==> src/rtl/axi_burst_reader.sv <==
// AXI4 read initiator: splits a linear beat command into INCR bursts (<=256 beats, never crossing 4KiB), one outstanding.
// R beats pass through with zero latency; out_ready drives rready directly, so the sink backpressures the slave.
module axi_burst_reader #(
  parameter int ADDR_WTH = 32,
  parameter int DATA_WTH = 256,
  parameter int ID_WIDTH = 4,
  parameter int AXI_ID   = 0
) (
  input  logic                clk_i,
  input  logic                rst_i,
  input  logic                cmd_valid,
  output logic                cmd_ready,
  input  logic [ADDR_WTH-1:0] cmd_addr,
  input  logic [15:0]         cmd_beats,
  output logic [DATA_WTH-1:0] out_data,
  output logic                out_last,
  output logic                out_valid,
  input  logic                out_ready,
  output logic                done_valid,
  output logic                done_err,
  output logic [ADDR_WTH-1:0] araddr,
  output logic [7:0]          arlen,
  output logic [2:0]          arsize,
  output logic [1:0]          arburst,
  output logic [ID_WIDTH-1:0] arid,
  output logic                arvalid,
  input  logic                arready,
  input  logic [DATA_WTH-1:0] rdata,
  input  logic [1:0]          rresp,
  input  logic                rlast,
  input  logic [ID_WIDTH-1:0] rid,
  input  logic                rvalid,
  output logic                rready
);

  localparam int BEAT_BYTES = DATA_WTH / 8;
  localparam int LOG2B      = $clog2(BEAT_BYTES);

  typedef enum logic [2:0] {S_IDLE, S_PLAN, S_AR, S_R, S_DONE} state_t;

  state_t              state_q, state_d;
  logic [ADDR_WTH-1:0] cur_addr_q, cur_addr_d;
  logic [ADDR_WTH-1:0] araddr_q, araddr_d;
  logic [15:0]         remaining_q, remaining_d;
  logic [7:0]          arlen_q, arlen_d;
  logic [8:0]          beat_cnt_q, beat_cnt_d;
  logic                err_q, err_d;

  logic                r_fire;
  logic                beat_err;
  logic [12:0]         bound_bytes;
  logic [12:0]         to_bound;
  logic [15:0]         plan_len;
  logic [ADDR_WTH-1:0] burst_bytes;

  always_ff @(posedge clk_i) begin
    if (rst_i) begin
      state_q     <= S_IDLE;
      cur_addr_q  <= '0;
      araddr_q    <= '0;
      remaining_q <= '0;
      arlen_q     <= '0;
      beat_cnt_q  <= '0;
      err_q       <= 1'b0;
    end else begin
      state_q     <= state_d;
      cur_addr_q  <= cur_addr_d;
      araddr_q    <= araddr_d;
      remaining_q <= remaining_d;
      arlen_q     <= arlen_d;
      beat_cnt_q  <= beat_cnt_d;
      err_q       <= err_d;
    end
  end

  always_comb begin
    state_d = state_q;
    case (state_q)
      S_IDLE:  if (cmd_valid) state_d = S_PLAN;
      S_PLAN:  state_d = (remaining_q != 16'd0) ? S_AR : S_DONE;
      S_AR:    if (arready) state_d = S_R;
      S_R:     if (r_fire && rlast) state_d = S_PLAN;
      S_DONE:  state_d = S_IDLE;
      default: state_d = S_IDLE;
    endcase
  end

  assign r_fire = (state_q == S_R) && rvalid && out_ready;

  // Beat index (beats already taken this burst) must reach arlen exactly on rlast.
  assign beat_err = (rresp != 2'b00) || (rid != ID_WIDTH'(AXI_ID)) ||
                    (rlast && (beat_cnt_q != {1'b0, arlen_q})) ||
                    (!rlast && (beat_cnt_q > {1'b0, arlen_q}));

  always_comb begin
    cur_addr_d  = cur_addr_q;
    remaining_d = remaining_q;
    araddr_d    = araddr_q;
    arlen_d     = arlen_q;
    beat_cnt_d  = beat_cnt_q;
    err_d       = err_q;
    bound_bytes = 13'h1000 - {1'b0, cur_addr_q[11:0]};
    to_bound    = bound_bytes >> LOG2B;
    plan_len    = remaining_q;
    if ({3'b000, to_bound} < plan_len) plan_len = {3'b000, to_bound};
    if (plan_len > 16'd256) plan_len = 16'd256;
    burst_bytes = ADDR_WTH'({1'b0, arlen_q} + 9'd1) << LOG2B;
    case (state_q)
      S_IDLE: begin
        if (cmd_valid) begin
          cur_addr_d  = cmd_addr & ~ADDR_WTH'(BEAT_BYTES - 1);
          remaining_d = cmd_beats;
          err_d       = 1'b0;
        end
      end
      S_PLAN: begin
        if (remaining_q != 16'd0) begin
          araddr_d = cur_addr_q;
          arlen_d  = 8'(plan_len - 16'd1);
        end
      end
      S_AR: begin
        if (arready) begin
          cur_addr_d  = cur_addr_q + burst_bytes;
          remaining_d = remaining_q - (16'(arlen_q) + 16'd1);
          beat_cnt_d  = '0;
        end
      end
      S_R: begin
        if (r_fire) begin
          // Saturate so a runaway burst never wraps back into the legal range.
          if (beat_cnt_q != 9'h1FF) beat_cnt_d = beat_cnt_q + 9'd1;
          if (beat_err) err_d = 1'b1;
        end
      end
      default: ;
    endcase
  end

  always_comb begin
    cmd_ready  = (state_q == S_IDLE);
    arvalid    = (state_q == S_AR);
    rready     = (state_q == S_R) && out_ready;
    out_valid  = (state_q == S_R) && rvalid;
    out_data   = rdata;
    out_last   = out_valid && rlast && (remaining_q == 16'd0);
    done_valid = (state_q == S_DONE);
    done_err   = (state_q == S_DONE) && err_q;
    araddr     = araddr_q;
    arlen      = arlen_q;
  end

  assign arsize  = 3'(LOG2B);
  assign arburst = 2'b01;
  assign arid    = ID_WIDTH'(AXI_ID);

endmodule

==> config.mk <==
export PLATFORM = asap7
export DESIGN_NAME = axi_burst_reader
export DESIGN_NICKNAME = d
export VERILOG_FILES = /design/src/rtl/axi_burst_reader.sv
export SDC_FILE = /design/constraint.sdc
export NUM_CORES = 1
export LEC_CHECK = 0
export ABC_CLOCK_PERIOD_IN_PS = 870
export BUFFER_PORTS_ARGS = -buffer_cell BUFx4_ASAP7_75t_R
export CORE_AREA = 0.8 0.8 20.7 20.9
export CORNER = WC
export DETAILED_ROUTE_END_ITERATION = 6
export DIE_AREA = 0 0 21.5 21.7
export PLACE_DENSITY = 0.61
export SYNTH_ARGS = -nofsm -noshare
export SYNTH_HDL_FRONTEND = slang
export SYNTH_SLANG_ARGS = --single-unit
==> constraint.sdc <==
# times in ps, capacitances in fF
create_clock -name clk_i -period 870 [get_ports clk_i]
set_input_delay 174 -clock clk_i [delete_from_list [all_inputs] [get_ports clk_i]]
set_output_delay 174 -clock clk_i [all_outputs]
set_load 10 [all_outputs]
; ---- Word level (Yosys, flattened, before mapping)
; Index checks and enable logic that the tools add are counted.
[word_totals]
regBits = 101
latchBits = 0
ramBits = 0
romBits = 0
out_inout_bits = 312
wordCells = 76
mem_count = 0
[classes]
addsub = 7
n_mul = 0
div_mod_pow = 0
n_lt_le_gt_ge = 3
n_eq_ne = 12
shifts = 0
n_mux = 21
n_bitwise = 0
n_reduce_logical = 26
[ops]
columns = cell, count
row1 = $mux W32, 2
row2 = $pmux W32 S2, 1
row3 = $mux W16, 3
row4 = $add A32 B14 Y32, 1
row5 = $pmux W16 S2, 1
row6 = $mux W9, 3
row7 = $add A8 B1 Y9 const B, 2
row8 = $pmux W9 S2, 1
row9 = $gt A16 B9 Y1 const B, 1
row10 = $logic_not A16 Y1, 1
row11 = $lt A8 B16 Y1, 1
row12 = $reduce_bool A16 Y1, 1
row13 = $sub A16 B9 Y16, 1
row14 = $sub A13 B12 Y13 const A, 1
row15 = $mux W3, 4
row16 = $pmux W3 S4, 1
row17 = $add A9 B1 Y9 const B, 1
row18 = $gt A9 B8 Y1, 1
row19 = $logic_and A1 B1 Y1, 9
row20 = $ne A9 B8 Y1, 1
row21 = $ne A9 B9 Y1 const B, 1
row22 = $mux W8, 1
row23 = $ne A2 B2 Y1 const B, 4
row24 = $reduce_and A4 Y1, 2
row25 = other kinds (14), 24

; ---- Logic depth before layout (Yosys ltp)
; Gate-level depths: netlist (run 1).
[logic_depth]
ltp_word = 7
depth_mapped = 17
depth_no_buf = 16

; ---- Worst setup path after synthesis (run 1)
; OpenSTA, ideal clock, no wires.
[synth_timing]
path_type = reg2reg
start = register arlen_q[0], in the netlist arlen[0]
end = register remaining_q[13]
setup_ps = 8.7
t_arrival_ps = 816.1
required_time_ps = 861.3
path_slack_ps = 45.3
stages_incl_launch_ff = 18
n_path_buf = 1
period_less_slack_ps = 824.7
cell_sequence = DFFHQNx1 > BUFx2 > INVx1 > OR2x2 > FAx1 > INVx1 > MAJx2 > MAJx2 > FAx1 > INVx1 > MAJx2 > MAJx2 > MAJx2 > AND3x1 > AND2x2 > AO21x1 > AO21x1 > AND2x2
[synth_between]
elab_chain_len = 4
[synth_lines]
columns = element, line
row1 = start: declaration, 45  ; logic [7:0] arlen_q, arlen_d;
row2 = start signal: assignment, 70  ; arlen_q <= arlen_d;
row3 = $add A8 B1 Y9, 125  ; remaining_d = remaining_q - (16'(arlen_q) + 16'd1);
row4 = $sub A16 B9 Y16, 125
row5 = $mux W16, 123  ; if (arready) begin
row6 = $pmux W16 S2, 108  ; case (state_q)
row7 = end signal: assignment, 69  ; remaining_q <= remaining_d;
row8 = end: declaration, 44  ; logic [15:0] remaining_q, remaining_d;
; Every way passes these cells. The select of a mux whose other input is x is not followed.
; A chain may end at the register's enable or synchronous reset.

; ---- Worst setup path after layout (run 1)
[layout_timing]
start = register arlen_q[0], in the netlist arlen[0]
end = register cur_addr_q[21]
[layout_between]
elab_chain_len = 4
[layout_lines]
columns = element, line
row1 = $add A8 B1 Y9, 107  ; burst_bytes = ADDR_WTH'({1'b0, arlen_q} + 9'd1) << LOG2B;
row2 = $add A32 B14 Y32, 124  ; cur_addr_d = cur_addr_q + burst_bytes;
row3 = $mux W32, 123
row4 = $pmux W32 S2, 108
row5 = end signal: assignment, 67  ; cur_addr_q <= cur_addr_d;
row6 = end: declaration, 42  ; logic [ADDR_WTH-1:0] cur_addr_q, cur_addr_d;
; Every way passes these cells. The select of a mux whose other input is x is not followed.

==> run_results.csv, run 1 <==
group,metric,value,unit
routing,dr_wl_m3,1.16,mm
critical_path,reg2reg_depth,14,
floorplanning,core-area,397,um^2
grt,grt_max_degree,67,
grt,globalRouteTotalUtil,6.74,%
grt,grt.overflow.total,0,
grt,grt_pass1_vias,7299,
routing,drc,0,
critical_path,reg2reg_slack,70,ps
synthesis,netlist_area,123,um^2
critical_path,path_max_fanout,10,
sta,rsz0062_at_grt,"no",
floorplanning,pin_count,629,
clock_tree,cts_setup_buffers,0,
synthesis,avgSynthCellArea,0.106,um^2
place,routabilityCongestion,0.548,
clock_tree,cts_tree,"done",
clock_tree,clk_latency,102,ps
clock_tree,cts.clk_slew.worst_paths,45,ps
sta,finalSetupViolCount,0,
place,hpwl,1.99,mm
routing,vias,8423,
cells_and_area,diodes,0,
clock_tree,cts-htree-levels,3,
pwr,ir_drop,1.19,mV
sta,clock.fmax,1250,MHz
sta,setup_ws,70.3,ps
critical_path,timing.rr.start,"arlen[0]",
clock_tree,ctsResizeCount,0,
routing,m4_length,290,um
synthesis,ys_seq_elements,91,
grt,grt_pass1_wl,4.02,mm
routing,vias_per_cell,7.85,
floorplanning,rows,74,
floorplanning,die_w,21.5,um
job,maxCapViolCount,0,
pwr,p_leak,1.39,uW
sta,finalHoldViolations,0,
outcome,status,"complete, no violations",
sta,tns,0,ps
clock_tree,cts_buffers,9,
synthesis,synthDistinctLibCells,40,
hold_path,hp-class,"flop to flop",
synthesis,ys_warn_count,1,
critical_path,startpoint_type,"flop",
pwr,power_density,4080,nW/um^2
sta,slew_viol_final,0,
sta,layout_worst_path_cycle_share,91.9,%
critical_path,r2r_end,"cur_addr_q[21]",
synthesis,async_reset_ff_share,0,%
routing,m2_length,1.07,mm
synthesis,syn_inst,1158,
synthesis,ys_seq_area_share,21.7,%
synthesis,yosys_most_used_dff,"DFFHQNx1",
critical_path,arrival,898,ps
clock_tree,root_buffer,"BUFx4",
sta,slew_headroom,15.9,%
hold_path,worstHoldStart,"cur_addr_q[31]",
clock_tree,cts.sinks,91,
critical_path,cpMaxStageDelayCell,"DFFHQNx1",
clock_tree,ctsHoldBuffers,0,
cells_and_area,fin_nets,1242,
clock_tree,clock_path_buffers,2,
cells_and_area,drive_gt1_share,37.8,%
floorplanning,start_util,30.9,%
place,io_buffers,97,
routing,drtPass1Iterations,4,
place,post-place-ws,76.8,ps
critical_path,endpoint_kind,"flop",
routing,ant_nets,0,
sta,skew,8.91,ps
critical_path,slowest_delay,121,ps
sta,worst_slew_pin_slew,269,ps
routing,wire_per_inst,2.51,um
floorplanning,fp.dieH,21.7,um
critical_path,cp_data_required_time,968,ps
cells_and_area,syn2layout_area_growth,-7.53,%
routing,drt_iter0_drc,115,
critical_path,critical_path_class,"flop to flop",
hold_path,holdPathEnd,"cur_addr_q[31]",
floorplanning,dieArea,467,um^2
sta,period_needed,800,ps
hold_path,worstHoldPathCells,1,
critical_path,path_cells,"BUFx2, NAND2x1, FAx1, INVx1, FAx1, INVx1, OA211x2, OA21x2, AO211x2, OA211x2, AO21x1, OR3x1, AND3x1, OR4x1",
routing,wl,2.69,mm
power by group:
part	switching (uW)	total [uW]	internal, uW
clock	36.0	67.0	30.9
combinational	136	255	118
sequential	18.7	140	121
synthesized netlist by cell type, types with 9 or more instances:
cell type  count  share of area, %
OR2x2         22               1.6
AND2x2        38               2.7
AOI21x1       21               2.0
AO221x1        9               1.1
OA21x2        45               3.7
BUFx2        370                22
OR3x1         35               2.5
XNOR2x2       21               2.7
OA211x2       58               5.5
OR4x1         16               1.3
INVx1         98               3.5
OAI21x1       24               2.3
NOR2x1        25               1.8
NAND2x1       53               3.8
AND3x1        32               2.3
DFFHQNx1      91                22
AO21x1       101               7.2
per-stage QoR:
stage	hold slack (ps)	power (uW)	area, um^2	cells	util (%)
2_1_floorplan	94.1	442	123	1170	-
3_3_place_gp	97.7	399	111	1057	28.0
3_5_place_dp	98.1	400	111	1057	28.0
4_1_cts	98.1	464	113	1073	28.5
5_1_grt	99.2	480	113	1073	28.5
6_report	98.1	463	113	1073	28.5
cell type report:
cell class / count / area (um^2)
fill: 1836 / 284
multi-input combinational: 591 / 64.0
sequential: 91 / 26.5
timing repair buffer: 115 / 11.3
inverter: 98 / 4.32
tap: 148 / 4.32
clock buffer: 13 / 1.71
tie: 14 / 0.612
clock inverter: 3 / 0.510
cells by family (layout without fill, tap and decap cells):
group | Yosys count | after routing | synth area share, %
buffers and inverters | 474 | 229 | 26.0
AO/OA/AOI/OAI | 302 | 302 | 27.9
AND/OR/NAND/NOR | 246 | 246 | 18.7
flip-flops | 91 | 91 | 21.7
XOR/XNOR | 30 | 30 | 3.96
adder cells (fa/ha/maj) | 13 | 13 | 1.69
other | 2 | 14 | 0.0714
how the worst max path moves through the flow:
stage / endpoint / slack, ps / from
CTS: cur_addr_q[21] / 72 / arlen[0]
global placement: cur_addr_q[21] / 79 / arlen[0]
finish: cur_addr_q[21] / 70 / arlen[0]
global route: cur_addr_q[21] / 50 / arlen[0]
detailed placement: cur_addr_q[21] / 77 / arlen[0]
floorplan: remaining_q[13] / 45 / arlen[0]
sequential cells by signal (all words and copies together), names as in the netlist:
register / cells
arlen: 8
state_q: 3
beat_cnt_q: 9
err_q: 1
araddr: 27
cur_addr_q: 27
remaining_q: 16
routing by layer:
metal | GRT usage (%) | share of wire, %
M2 | 16.1 | 40
M4 | 2.28 | 11
M6 | 1.10 | 1.0
M7 | 0 | 0
M3 | 12.0 | 43
M5 | 2.12 | 5.3
cells in the final DEF (no fill, tap or decap), types with 22 or more instances in the layout:
cell and count:
BUFx4 106, AO21x1 100, INVx1 96, DFFHQNx1 91, OA211x2 58, NAND2x1 53
OA21x2 45, AND2x2 38, OR3x1 35, AND3x1 32, NOR2x1 25, OAI21x1 24
OR2x2 22
critical path: cells and delay by family, from the launching register on:
family	cells	cell delay, ps
buffers and inverters	3	145
AND/OR/NAND/NOR	4	174
AO/OA/AOI/OAI	5	271
adder cells (fa/ha/maj)	2	85
flip-flops	1	121
(Power assumes the default switching activity.)
==> run 2: changes to the inputs <==
Settings changed: CAP_MARGIN set to 20, PLACE_DENSITY 0.61 to not set.
==> run_results.csv, run 2 (same netlist as run 1, synthesis figures left out) <==
group,metric,value,unit
floorplanning,start_util,30.9,%
grt,gr-max-usage-layer,"M2",
grt,grt.overflow.total,0,
place,place_area,111,um^2
pwr,seq_power_share,29.2,%
cells_and_area,syn2layout_area_growth,-7.23,%
pwr,p_leak,1.40,uW
outcome,status,"complete, no violations",
sta,skew,7.69,ps
critical_path,path_delay_family,"compound AO/OA/AOI/OAI gates",
cells_and_area,drive_gt1_share,37.8,%
place,post-place-ws,79.1,ps
sta,rsz0062_at_grt,"no",
floorplanning,pin_count,629,
clock_tree,cts.sinks,91,
cells_and_area,layout_common_cells,"106 x BUFx4, 100 x AO21x1, 96 x INVx1",
pwr,combinationalPowerShare,53.9,%
grt,m2_usage,16.0,%
floorplanning,core-area,397,um^2
critical_path,path_max_fanout,10,
routing,vias_per_cell,7.90,
clock_tree,cts_setup_buffers,0,
critical_path,cp_num_buf_inv,2,
grt,m4_usage,2.08,%
critical_path,cp_data_required_time,970,ps
cells_and_area,diodes,0,
routing,wire_per_inst,2.52,um
cells_and_area,fin_nets,1243,
clock_tree,ctsHoldBuffers,0,
job,maxCapViolCount,0,
clock_tree,cts_buffers,9,
sta,setup_ws,76.2,ps
routing,drtPass1Iterations,4,
pwr,p_int,283,uW
grt,globalRouteTotalUtil,6.73,%
grt,grt_max_degree,67,
critical_path,startpoint_type,"flop",
routing,ant_nets,0,
pwr,switchingPower,192,uW
clock_tree,clock_path_buffers,2,
floorplanning,rows,74,
sta,finalHoldViolations,0,
clock_tree,cts_tree,"done",
critical_path,arrival,893,ps
critical_path,cp_common_cell,"OA211x2",
place,routabilityCongestion,0.556,
pwr,clkPwrFrac,16.9,%
floorplanning,dieArea,467,um^2
cells_and_area,layout_commonest_cell,"BUFx4",
floorplanning,fp.dieH,21.7,um
routing,drc,0,
clock_tree,root_buffer,"BUFx4",
sta,finalSetupViolCount,0,
hold_path,hp-class,"flop to flop",
sta,worst_slew_pin_slew,218,ps
place,hpwl,1.99,mm
critical_path,endpoint_kind,"flop",
pwr,ir_drop,1.08,mV
cells_and_area,utilization,28.6,%
clock_tree,ctsResizeCount,0,
sta,period_needed,794,ps
floorplanning,die_w,21.5,um
pwr,switching_share,40.2,%
grt,gr-usage-m3,12.3,%
sta,layout_worst_path_cycle_share,91.2,%
sta,slew_headroom,32.0,%
sta,clock.fmax,1260,MHz
clock_tree,cts.clk_slew.worst_paths,47,ps
place,io_buffers,97,
critical_path,slowest_delay,115,ps
clock_tree,clk_latency,101,ps
routing,vias,8474,
cells_and_area,final_area,114,um^2
critical_path,path_cells,"BUFx2, NOR3x1, OR2x2, FAx1, INVx1, OA211x2, OA21x2, AO211x2, OA211x2, AO21x1, OR3x1, AND3x1, OR4x1",
pwr,power_density,4190,nW/um^2
critical_path,critical_path_class,"flop to flop",
sta,tns,0,ps
routing,wl,2.70,mm
clock_tree,cts-htree-levels,3,
routing,drt_iter0_drc,195,
sta,worst_hold_slack,97.9,ps
grt,grt_pass1_wl,4.02,mm
sta,slew_viol_final,0,
grt,grt_pass1_vias,7481,
cells_and_area,fill_cells,1831,
critical_path,cpMaxStageDelayCell,"DFFHQNx1",
run 2: worst reg2reg max path, stage delays in order, from the launching register on:
cell      delay [ps]
DFFHQNx1         115
BUFx2             63
NOR3x1            44
OR2x2             53
FAx1              47
INVx1             46
OA211x2           58
OA21x2            38
AO211x2           39
OA211x2           61
AO21x1            77
OR3x1             68
AND3x1            31
OR4x1             54
run 2: final timing paths:
kind | startpoint | endpoint | slack (ps) | depth (start not counted)
worst max register to register | arlen[0] | cur_addr_q[21] | 76 | 13
worst min-delay path | cur_addr_q[31] | cur_addr_q[31] | 98 | 1
worst min register to register | cur_addr_q[31] | cur_addr_q[31] | 98 | 1
worst max-delay path | arlen[0] | cur_addr_q[21] | 76 | 13
run 2: area by class of cell:
cell class | count | area (um^2) | share of cell area (%)
timing repair buffer | 116 | 11.3 | 9.98
tap | 148 | 4.32 | 3.80
multi-input combinational | 591 | 64.0 | 56.3
clock buffer | 13 | 2.30 | 2.03
inverter | 98 | 4.32 | 3.80
sequential | 91 | 26.5 | 23.3
clock inverter | 2 | 0.219 | 0.192
tie | 14 | 0.612 | 0.539
run 2: power by group through the flow:
stage / Clock [uW] / Combinational, uW / Sequential, uW
finish: 80.5 / 256 / 139
global route: 84.5 / 268 / 141
CTS: 81.4 / 257 / 139
detailed placement: 0 / 256 / 144
global placement: 0 / 255 / 144
floorplan: 0 / 307 / 135
run 2: layer usage:
| layer | routed length, um | vias up |
|---|---|---|
| M4 | 246 | 401 |
| M7 | 0 | - |
| M6 | 38 | 0 |
| M5 | 137 | 106 |
| M2 | 1090 | 4413 |
| M1 | - | 3085 |
| M3 | 1180 | 469 |
run 2: metrics by stage:
stage / power, uW / instances
6_report: 476 / 1073
5_1_grt: 493 / 1073
4_1_cts: 478 / 1073
3_5_place_dp: 400 / 1058
3_3_place_gp: 399 / 1058
2_1_floorplan: 442 / 1170
==> run 3: changes to the inputs <==
--- a/constraint.sdc
+++ b/constraint.sdc
@@ -3,3 +3,3 @@
 set_input_delay 174 -clock clk_i [delete_from_list [all_inputs] [get_ports clk_i]]
 set_output_delay 174 -clock clk_i [all_outputs]
-set_load 10 [all_outputs]
+set_load 2 [all_outputs]
==> run_results.csv, run 3 (same netlist as run 1, synthesis figures left out) <==
group,metric,value,unit
outcome,status,"complete, no violations",
hold_path,hp-class,"flop to flop",
pwr,p_total,451,uW
routing,ant_nets,0,
critical_path,slowest_delay,130,ps
place,dp_cells,1056,
grt,gr-usage-m3,12.4,%
sta,finalHoldViolations,0,
cells_and_area,diodes,0,
critical_path,cpMaxStageDelayCell,"DFFHQNx1",
sta,worst_hold_slack,99.7,ps
sta,rsz0062_at_grt,"no",
pwr,power_density,3970,nW/um^2
critical_path,cp_data_required_time,968,ps
clock_tree,ctsResizeCount,0,
sta,skew,8.58,ps
clock_tree,clk_latency,102,ps
job,maxCapViolCount,0,
sta,layout_worst_path_cycle_share,92.9,%
cells_and_area,finalNonFillerCells,1071,
sta,tns,0,ps
grt,m4_usage,2.13,%
routing,vias,8434,
critical_path,critical_path_class,"flop to flop",
floorplanning,dieArea,467,um^2
place,hpwl,1.99,mm
critical_path,path_max_fanout,10,
clock_tree,cts-htree-levels,3,
clock_tree,root_buffer,"BUFx4",
clock_tree,cts.clk_slew.worst_paths,45,ps
cells_and_area,fin_nets,1241,
sta,period_needed,808,ps
floorplanning,die_w,21.5,um
grt,grt_pass1_wl,4.02,mm
cells_and_area,drive_gt1_share,37.7,%
place,routabilityCongestion,0.554,
clock_tree,clock_path_buffers,2,
grt,m2_usage,15.7,%
floorplanning,fp.dieH,21.7,um
grt,grt.overflow.total,0,
routing,vias_per_cell,7.87,
cells_and_area,layout_commonest_cell,"BUFx4",
clock_tree,cts_buffers,9,
routing,drtPass1Iterations,4,
grt,gr-max-usage-layer,"M2",
cells_and_area,layout_common_cells,"106 x BUFx4, 100 x AO21x1, 96 x INVx1",
floorplanning,pin_count,629,
critical_path,arrival,907,ps
sta,clock.fmax,1240,MHz
cells_and_area,fill_cells,1870,
floorplanning,start_util,30.9,%
floorplanning,core-area,397,um^2
place,io_buffers,97,
sta,slew_headroom,30.3,%
clock_tree,ctsHoldBuffers,0,
routing,drt_iter0_drc,132,
pwr,ir_drop,0.962,mV
critical_path,reg2reg_slack,62,ps
critical_path,path_cells,"XNOR2x2, FAx1, INVx1, FAx1, INVx1, OA211x2, OA21x2, AO211x2, OA211x2, AO21x1, OR3x1, AND3x1, OR4x1",
sta,worst_slew_pin_slew,223,ps
routing,drc,0,
pwr,p_leak,1.40,uW
grt,grt_max_degree,67,
sta,finalSetupViolCount,0,
sta,slew_viol_final,0,
clock_tree,cts.sinks,91,
cells_and_area,syn2layout_area_growth,-7.35,%
critical_path,startpoint_type,"flop",
critical_path,path_delay_family,"compound AO/OA/AOI/OAI gates",
grt,globalRouteTotalUtil,6.72,%
clock_tree,cts_setup_buffers,0,
critical_path,endpoint_kind,"flop",
clock_tree,cts_tree,"done",
grt,grt_pass1_vias,7566,
critical_path,cp_num_buf_inv,2,
routing,wl,2.70,mm
floorplanning,rows,74,
routing,wire_per_inst,2.52,um
run 3: cell types whose count changed in the layout (fill, tap and decap cells not counted):
cell / delta
BUFx2: -2
run 3: layout make-up:
cell class	instances	area [um^2]	share of cell area [%]
multi-input cells	591	64.0	56.4
inverters	98	4.32	3.80
clock inverters	2	0.219	0.193
flip-flops and latches	91	26.5	23.4
clock buffers	13	2.30	2.03
tie cells	14	0.612	0.539
repair buffers	114	11.2	9.86
well taps	148	4.32	3.80
run 3: layer usage:
metal / routed length, um / share of wire (%) / vias to the layer above
M1: - / - / 3079
M2: 1090 / 40 / 4374
M3: 1180 / 44 / 467
M4: 249 / 9.2 / 404
M5: 140 / 5.2 / 110
M6: 39 / 1.4 / 0
M7: 0 / 0 / -
run 3: where the power goes:
group | internal (uW) | switching [uW]
Combinational | 117 | 112
Clock | 43.8 | 37.1
Sequential | 121 | 18.4
Total | 283 | 167
run 3: stage by stage:
stage	setup WS [ps]	cell area, um^2	utilization, %
finish	61.6	114	28.6
global route	38.3	114	28.6
CTS	64.3	114	28.6
detailed placement	69.6	111	28.0
global placement	77.0	111	28.0
floorplan	80.4	123	-
run 3: final timing paths:
kind | startpoint | end | cells after the start
max | arlen[0] | cur_addr_q[21] | 13
min | cur_addr_q[31] | cur_addr_q[31] | 1
max reg2reg | arlen[0] | cur_addr_q[21] | 13
min reg2reg | cur_addr_q[31] | cur_addr_q[31] | 1
